**src/rtl/gtxe2_chnl_rx_pkg.sv**
```systemverilog
// ---------------------------------------------------------------------------
// gtxe2_chnl_rx_pkg
// Shared definitions for the GTXE2 channel receive-side sync monitor:
//   - FSM state encoding (LOS/ACQ/SYNC/CHK), visible on the monitor's
//     'state' output, so the values are part of the external contract.
//   - Per-word classification (bad / good comma) from the decoder flags.
// ---------------------------------------------------------------------------
package gtxe2_chnl_rx_pkg;

  localparam logic [1:0] ST_LOS  = 2'd0;
  localparam logic [1:0] ST_ACQ  = 2'd1;
  localparam logic [1:0] ST_SYNC = 2'd2;
  localparam logic [1:0] ST_CHK  = 2'd3;

  // Widest data interface supported by the classifier. Narrower interfaces
  // are zero-extended by the caller and the unused lanes masked by nbytes.
  localparam int RX_MAX_BYTES = 8;

  localparam logic [15:0] ERR_CNT_MAX = 16'hFFFF;

  typedef struct packed {
    logic bad;    // disparity error or code violation in any byte
    logic comma;  // at least one comma byte and no error in the word
  } word_class_t;

  // Anything that is not a clean 1 (0, X or Z) reads as 0.
  function automatic logic [RX_MAX_BYTES-1:0] known_ones(
    input logic [RX_MAX_BYTES-1:0] v,
    input int                      nbytes
  );
    logic [RX_MAX_BYTES-1:0] r;
    for (int i = 0; i < RX_MAX_BYTES; i++) begin
      r[i] = (i < nbytes) && (v[i] === 1'b1);
    end
    return r;
  endfunction

  // A word carrying both a comma and an error counts as bad, not comma.
  function automatic word_class_t classify_word(
    input int                      nbytes,
    input logic [RX_MAX_BYTES-1:0] chariscomma,
    input logic [RX_MAX_BYTES-1:0] disperr,
    input logic [RX_MAX_BYTES-1:0] notintable
  );
    word_class_t wc;
    wc.bad   = |(known_ones(disperr, nbytes) | known_ones(notintable, nbytes));
    wc.comma = (|known_ones(chariscomma, nbytes)) && !wc.bad;
    return wc;
  endfunction

endpackage

```
**src/rtl/gtxe2_chnl_rx_syncmon_if.sv**
```systemverilog
// ---------------------------------------------------------------------------
// gtxe2_chnl_rx_syncmon_if
// Decoder status bundle from the GTXE2 receiver top (RXUSRCLK2 domain)
// into the sync monitor.
//   rxbyteisaligned       aligner status
//   rxchariscomma[BYTES]  per-byte comma flag
//   rxdisperr[BYTES]      per-byte disparity error
//   rxnotintable[BYTES]   per-byte code violation
// Modports: master = receiver side (drives), slave = monitor side.
// ---------------------------------------------------------------------------
interface gtxe2_chnl_rx_syncmon_if #(
  parameter int BYTES = 4
);
  logic             rxbyteisaligned;
  logic [BYTES-1:0] rxchariscomma;
  logic [BYTES-1:0] rxdisperr;
  logic [BYTES-1:0] rxnotintable;

  modport master (
    output rxbyteisaligned,
    output rxchariscomma,
    output rxdisperr,
    output rxnotintable
  );

  modport slave (
    input rxbyteisaligned,
    input rxchariscomma,
    input rxdisperr,
    input rxnotintable
  );
endinterface

```
**src/rtl/gtxe2_chnl_rx_satcnt.sv**
```systemverilog
// ---------------------------------------------------------------------------
// gtxe2_chnl_rx_satcnt
// 16-bit saturating event counter with synchronous clear.
//   clk    counting clock
//   rst_n  asynchronous active-low reset
//   clr    synchronous clear, wins over inc
//   inc    count one event (ignored once the counter sits at 16'hFFFF)
//   cnt    current count
// Only compiled when GTXE2_RX_SYNCMON_ERRCNT_EN is defined, since it is the
// only build that instantiates it.
// ---------------------------------------------------------------------------
`ifdef GTXE2_RX_SYNCMON_ERRCNT_EN
module gtxe2_chnl_rx_satcnt
  import gtxe2_chnl_rx_pkg::*;
(
  input  logic        clk,
  input  logic        rst_n,
  input  logic        clr,
  input  logic        inc,
  output logic [15:0] cnt
);

  logic [15:0] cnt_reg;

  always_ff @(posedge clk or negedge rst_n) begin
    if (!rst_n) begin
      cnt_reg <= '0;
    end else if (clr) begin
      cnt_reg <= '0;
    end else if (inc && (cnt_reg != ERR_CNT_MAX)) begin
      cnt_reg <= cnt_reg + 16'd1;
    end
  end

  assign cnt = cnt_reg;

endmodule
`endif

```
**src/rtl/gtxe2_chnl_rx_syncmon.sv**
```systemverilog
// ---------------------------------------------------------------------------
// gtxe2_chnl_rx_syncmon
// Word-level receive synchronization monitor (acquire / loss FSM loosely
// after IEEE 802.3 clause 36) for the GTXE2 channel model.
//   clk        RXUSRCLK2
//   rst_n      asynchronous active-low reset
//   rx         decoder status bundle (slave modport)
//   cnt_clr    synchronous clear of err_cnt
//   sync       link synchronized (state SYNC or CHK)
//   state      encoded FSM state (LOS=0, ACQ=1, SYNC=2, CHK=3)
//   los_pulse  one cycle on a SYNC/CHK -> LOS transition
//   err_cnt    saturating bad-word count
// Build option GTXE2_RX_SYNCMON_ERRCNT_EN: when defined, err_cnt counts bad
// words in every state and saturates at 16'hFFFF; when undefined, err_cnt
// is tied to 0 and cnt_clr is ignored. The FSM is the same in both builds.
// ---------------------------------------------------------------------------
module gtxe2_chnl_rx_syncmon
  import gtxe2_chnl_rx_pkg::*;
#(
  parameter int BYTES      = 4,
  parameter int ACQ_COMMAS = 3,
  parameter int LOSS_ERRS  = 4,
  parameter int GOOD_RUN   = 4
) (
  input  logic                           clk,
  input  logic                           rst_n,
  gtxe2_chnl_rx_syncmon_if.slave         rx,
  input  logic                           cnt_clr,
  output logic                           sync,
  output logic [1:0]                     state,
  output logic                           los_pulse,
  output logic [15:0]                    err_cnt
);

  localparam logic [3:0] ACQ_TGT  = 4'(ACQ_COMMAS);
  localparam logic [3:0] LOSS_TGT = 4'(LOSS_ERRS);
  localparam logic [3:0] RUN_TGT  = 4'(GOOD_RUN);

  // Lanes widened to the classifier's fixed width; extra lanes read as 0.
  logic [RX_MAX_BYTES-1:0] comma_w;
  logic [RX_MAX_BYTES-1:0] disp_w;
  logic [RX_MAX_BYTES-1:0] nit_w;

  genvar gi;
  generate
    for (gi = 0; gi < RX_MAX_BYTES; gi++) begin : g_lane
      if (gi < BYTES) begin : g_used
        assign comma_w[gi] = rx.rxchariscomma[gi];
        assign disp_w[gi]  = rx.rxdisperr[gi];
        assign nit_w[gi]   = rx.rxnotintable[gi];
      end else begin : g_pad
        assign comma_w[gi] = 1'b0;
        assign disp_w[gi]  = 1'b0;
        assign nit_w[gi]   = 1'b0;
      end
    end
  endgenerate

  word_class_t wc;
  logic        aligned;

  assign wc      = classify_word(BYTES, comma_w, disp_w, nit_w);
  assign aligned = (rx.rxbyteisaligned === 1'b1);

  logic [1:0] state_reg, state_next;
  logic [3:0] acq_cnt_reg, acq_cnt_next;
  logic [3:0] err_credit_reg, err_credit_next;
  logic [3:0] good_run_reg, good_run_next;
  logic       sync_reg;
  logic       los_pulse_reg;

  logic [3:0] acq_inc;
  logic [3:0] credit_inc;
  logic [3:0] run_inc;

  assign acq_inc    = acq_cnt_reg + 4'd1;
  assign credit_inc = err_credit_reg + 4'd1;
  assign run_inc    = good_run_reg + 4'd1;

  always_comb begin
    state_next      = state_reg;
    acq_cnt_next    = acq_cnt_reg;
    err_credit_next = err_credit_reg;
    good_run_next   = good_run_reg;

    if (!aligned) begin
      state_next      = ST_LOS;
      acq_cnt_next    = '0;
      err_credit_next = '0;
      good_run_next   = '0;
    end else begin
      case (state_reg)
        ST_LOS: begin
          if (wc.comma) begin
            acq_cnt_next = 4'd1;
            state_next   = (ACQ_TGT == 4'd1) ? ST_SYNC : ST_ACQ;
          end
        end
        ST_ACQ: begin
          if (wc.bad) begin
            state_next   = ST_LOS;
            acq_cnt_next = '0;
          end else if (wc.comma) begin
            acq_cnt_next = acq_inc;
            if (acq_inc == ACQ_TGT) begin
              state_next = ST_SYNC;
            end
          end
        end
        ST_SYNC: begin
          if (wc.bad) begin
            good_run_next = '0;
            // With a loss threshold of one, the first error already
            // exhausts the credit, so there is no CHK phase.
            if (LOSS_TGT == 4'd1) begin
              state_next      = ST_LOS;
              err_credit_next = '0;
            end else begin
              state_next      = ST_CHK;
              err_credit_next = 4'd1;
            end
          end
        end
        default: begin // ST_CHK
          if (wc.bad) begin
            good_run_next = '0;
            if (credit_inc == LOSS_TGT) begin
              state_next      = ST_LOS;
              err_credit_next = '0;
            end else begin
              err_credit_next = credit_inc;
            end
          end else if (run_inc == RUN_TGT) begin
            // A full good run repays one credit; the last one returns to SYNC.
            good_run_next   = '0;
            err_credit_next = err_credit_reg - 4'd1;
            if (err_credit_reg == 4'd1) begin
              state_next = ST_SYNC;
            end
          end else begin
            good_run_next = run_inc;
          end
        end
      endcase
    end
  end

  always_ff @(posedge clk or negedge rst_n) begin
    if (!rst_n) begin
      state_reg      <= ST_LOS;
      acq_cnt_reg    <= '0;
      err_credit_reg <= '0;
      good_run_reg   <= '0;
      sync_reg       <= 1'b0;
      los_pulse_reg  <= 1'b0;
    end else begin
      state_reg      <= state_next;
      acq_cnt_reg    <= acq_cnt_next;
      err_credit_reg <= err_credit_next;
      good_run_reg   <= good_run_next;
      // SYNC and CHK are exactly the states with bit 1 set.
      sync_reg       <= state_next[1];
      los_pulse_reg  <= state_reg[1] && (state_next == ST_LOS);
    end
  end

  assign state     = state_reg;
  assign sync      = sync_reg;
  assign los_pulse = los_pulse_reg;

`ifdef GTXE2_RX_SYNCMON_ERRCNT_EN
  gtxe2_chnl_rx_satcnt u_err_cnt (
    .clk   (clk),
    .rst_n (rst_n),
    .clr   (cnt_clr),
    .inc   (wc.bad),
    .cnt   (err_cnt)
  );
`else
  logic unused_cnt_clr;
  assign unused_cnt_clr = cnt_clr;
  assign err_cnt        = '0;
`endif

endmodule

```
**src/flat_wrapper.sv**
```systemverilog
// flat-port wrapper written by rule: the top's interface ports become plain ports
module gtxe2_chnl_rx_syncmon_flat import gtxe2_chnl_rx_pkg::*;
#(
  parameter int BYTES      = 4,
  parameter int ACQ_COMMAS = 3,
  parameter int LOSS_ERRS  = 4,
  parameter int GOOD_RUN   = 4
)
  (clk, rst_n, cnt_clr, sync, state, los_pulse, err_cnt, rx_rxbyteisaligned, rx_rxchariscomma, rx_rxdisperr, rx_rxnotintable);
  gtxe2_chnl_rx_syncmon_if #(.BYTES(BYTES)) rx_i ();
  input  logic clk;
  input  logic rst_n;
  input  logic cnt_clr;
  output logic sync;
  output logic [1:0] state;
  output logic los_pulse;
  output logic [15:0] err_cnt;
  input wire logic [$bits(rx_i.rxbyteisaligned)-1:0] rx_rxbyteisaligned;
  input wire logic [$bits(rx_i.rxchariscomma)-1:0] rx_rxchariscomma;
  input wire logic [$bits(rx_i.rxdisperr)-1:0] rx_rxdisperr;
  input wire logic [$bits(rx_i.rxnotintable)-1:0] rx_rxnotintable;
  assign rx_i.rxbyteisaligned = rx_rxbyteisaligned;
  assign rx_i.rxchariscomma = rx_rxchariscomma;
  assign rx_i.rxdisperr = rx_rxdisperr;
  assign rx_i.rxnotintable = rx_rxnotintable;
  gtxe2_chnl_rx_syncmon #(.BYTES(BYTES), .ACQ_COMMAS(ACQ_COMMAS), .LOSS_ERRS(LOSS_ERRS), .GOOD_RUN(GOOD_RUN)) u_core (.clk(clk), .rst_n(rst_n), .rx(rx_i), .cnt_clr(cnt_clr), .sync(sync), .state(state), .los_pulse(los_pulse), .err_cnt(err_cnt));
endmodule
```
**config.mk**
```make
export PLATFORM = asap7
export DESIGN_NAME = gtxe2_chnl_rx_syncmon_flat
export DESIGN_NICKNAME = d
export VERILOG_FILES = /design/src/rtl/gtxe2_chnl_rx_pkg.sv /design/src/rtl/gtxe2_chnl_rx_syncmon_if.sv /design/src/rtl/gtxe2_chnl_rx_satcnt.sv /design/src/rtl/gtxe2_chnl_rx_syncmon.sv /design/src/flat_wrapper.sv
export SDC_FILE = /design/constraint.sdc
export NUM_CORES = 1
export LEC_CHECK = 0
export BUFFER_PORTS_ARGS = -buffer_cell BUFx2_ASAP7_75t_R
export CAP_MARGIN = 40
export CORE_ASPECT_RATIO = 2
export CORE_UTILIZATION = 40
export CORNER = BC
export DETAILED_ROUTE_END_ITERATION = 16
export PLACE_DENSITY = 0.67
export REMOVE_ABC_BUFFERS = 1
export SYNTH_ARGS = -nofsm -noshare
export SYNTH_HDL_FRONTEND = slang
export SYNTH_SLANG_ARGS = --single-unit
```
**constraint.sdc**
```tcl
# times in ps, capacitances in fF
create_clock -name clk -period 180 [get_ports clk]
set_input_delay 36 -clock clk [delete_from_list [all_inputs] [get_ports clk]]
set_output_delay 36 -clock clk [all_outputs]
set_load 0.5 [all_outputs]
```
==> summary.txt <==
Run status
  – Status: finished, final reports clean

Synthesis
  – Synth Area per Inst: 0.123 µm²
  – Largest family of logic cells by synthesized area: simple AND/OR/NAND/NOR gates
  – XOR/XNOR Fraction of Synth Area: 0.934%
  – Most frequent cell after synthesis: BUFx2
  – Dominant synthesized flop cell: DFFASRHQNx1
  – Simple-gate share of the synthesized area: 28.2%
  – Share of the yosys chip area belonging to registers: 33.1%
  – Leading area contributor after synthesis: DFFASRHQNx1
  – Post-synthesis adder-cell area fraction: 0%
  – Yosys cell types: 30
  – Area contributors post-synth: DFFASRHQNx1, BUFx2, OAI21x1
  – Yosys reg bits: 15
  – Yosys warning count: 1
  – Post-synth top area share: 33.1%
  – Post-synthesis compound-gate area fraction: 23.6%
  – Top post-synthesis cells by count: BUFx2, DFFASRHQNx1, INVx1, OAI21x1
  – Cell area after synthesis: 17.2 µm²
  – Share of flip-flops with an asynchronous set or reset: 100%
  – Syn Inst Count: 140

Global routing
  – Global-route wire length before repair: 515 µm
  – Total grt overflow: 0
  – Largest net degree at the start of global routing: 16
  – Total global-route track usage: 5.31%
  – Vias in the first global route: 1291

Pwr
  – P_leak: 11.9 nW
  – Pwr dens: 10600 nW/µm²
  – Peak supply drop: 0.00383 V

Critical path
  – Setup CP Type: flop to flop
  – Critical path fanouts, max: 7
  – Max incr delay on CP: 50 ps
  – Count of buffer and inverter cells on the critical path: 2
  – Startpoint Class: flop
  – Kind of cell adding the most delay to the critical path: compound AO/OA/AOI/OAI gates
  – Crit path max-delay cell type: DFFASRHQNx1
  – Cell depth of the worst setup path: 6
  – R2r setup slk: 2 ps
  – Worst Path Required: 202 ps
  – CP cell instances: BUFx3, BUFx6f, OA211x2, AO211x2, AND4x1, AO21x1
  – CP Capture Type: flop
  – FF-to-FF path depth: 6
  – Critical Path AT: 199 ps

Detailed routing
  – DR DRC count: 0
  – DRT iter0 DRCs: 8
  – Routed WL per cell: 1.30 µm
  – Post-detailed-route via-to-cell ratio: 5.34
  – ANT nets after route: 0
  – Vias: 1356
  – First-pass detailed-route iteration total: 3
  – Drt total wl: 331 µm

Run
  – Number of max-cap violations: 0

Place
  – Hpwl dp: 267 µm
  – I/O Buffers: 18
  – Final GP Congestion: 0.502

Timing
  – Fin crit share: 98.6%
  – Setup TNS: 0 ps
  – Slew at the pin closest to its max-slew limit: 50.5 ps
  – RSZ-0062 raised after global routing: yes
  – Max Clock Freq: 5.63 GHz
  – Slew Viols, Final: 0
  – Final setup violating endpoints: 0
  – Final min period: 178 ps
  – Final Skew: 2.40 ps
  – Max transition margin: 84.2%
  – Final hold violation count: 0

Die
  – Die area: 74.7 µm²
  – FP Rows: 34
  – Die Y: 11.3 µm
  – # IOs: 36
  – Die X: 6.63 µm
  – Core area: 42.1 µm²
  – Initial Utilization: 40.8%

Clocking
  – TritonCTS Buffers: 3
  – CTS Sinks: 15
  – CTS max path bufs: 2
  – TritonCTS clock tree: built
  – Clock Pin Slew Worst Setup and Hold Paths: 21 ps
  – # H-tree levels: 1
  – Clock latency on the worst-skew pair: 32 ps
  – CTS root buf: BUFx2

Worst hold path
  – HP Class: input pin to asynchronous set/reset pin

Cells and area
  – Area grow syn2layout: 29.5%
  – Nets: 203
  – Diodes inserted: 0
  – Final Util: 52.8%
  – Share of cells above drive strength 1: 32.3%
routing by layer:
metal  part of all wire [%]  GRT usage [%]  vias to the layer above  wire, µm
M4                      6.6           1.39                       33        22
M5                      9.1           2.91                        0        30
M1                        -              -                      536         -
M2                       32           10.1                      718       107
M3                       52           11.4                       69       171
M7                        0              0                        -         0
M6                        0              0                        0         0
power breakdown:
part | total (W) | switching (W) | internal, W
Clock | 0.000102 | 0.0000425 | 0.0000599
Sequential | 0.0000850 | 0.00000777 | 0.0000772
Combinational | 0.0000485 | 0.0000262 | 0.0000223
repair_timing:
item,CTS,global route
hold buffers,0,0
resized for setup,0,3
pin swaps,0,1
setup buffers,1,3
setup endpoints to repair,2,2
endpoints found under the hold margin,0,0
worst register-to-register path, stage by stage, from the launching register on:
cell and delay [ps]:
DFFASRHQNx1 50, BUFx3 20, BUFx6f 12, OA211x2 20
AO211x2 28, AND4x1 25, AO21x1 13
final cells by class:
class | count | area, µm²
inverters | 12 | 0.554
flip-flops and latches | 15 | 5.69
fillers | 245 | 19.9
repair buffers | 37 | 3.15
tie cells | 31 | 1.36
multi-input cells | 87 | 9.05
well taps | 68 | 1.98
clock buffers | 4 | 0.452
final timing paths:
| path | startpoint | endpoint |
|---|---|---|
| min reg2reg | u_core.acq_cnt_reg[3] | u_core.acq_cnt_reg[3] |
| max reg2reg | u_core.state[1] | u_core.acq_cnt_reg[1] |
| max in group asynchronous | rst_n | u_core.good_run_reg[1] |
| min | rst_n | u_core.good_run_reg[3] |
| max | u_core.state[1] | u_core.acq_cnt_reg[1] |
| min in group clk | rx_rxbyteisaligned | u_core.los_pulse |
cells in the final DEF, fill, tap and decap left out, types with 4 or more instances in the layout:
cell type    count
TIEHIx1         15
NOR2x1           7
OAI21x1         10
OR3x1            8
TIELOx1         16
AO21x1           9
INVx1           10
BUFx2           21
NAND2x1          5
OR4x1            6
AND3x1           6
OA21x2           4
AND4x1           9
BUFx3           16
OR2x2            5
DFFASRHQNx1     15
kinds of logic (layout without fill, tap and decap cells):
| logic type | after synthesis | count (layout) |
|---|---|---|
| buffers and inverters | 36 | 53 |
| XOR/XNOR | 1 | 1 |
| other | 2 | 31 |
| AO/OA/AOI/OAI | 35 | 35 |
| flip-flops | 15 | 15 |
| AND/OR/NAND/NOR | 51 | 51 |
through the flow:
stage | hold WS (ps) | power, W | std cells | instance area [µm²] | setup WS [ps]
floorplan | 19.1 | 0.000117 | 145 | 16.7 | -8.98
global placement | 41.2 | 0.000135 | 246 | 21.3 | -17.6
detailed placement | 41.5 | 0.000135 | 246 | 21.3 | -18.9
CTS | 6.69 | 0.000237 | 251 | 21.9 | 0.0816
global route | 5.64 | 0.000245 | 254 | 22.2 | -1.15
finish | 6.14 | 0.000236 | 254 | 22.2 | 2.48
No activity file was read; power rests on OpenSTA's default activity.
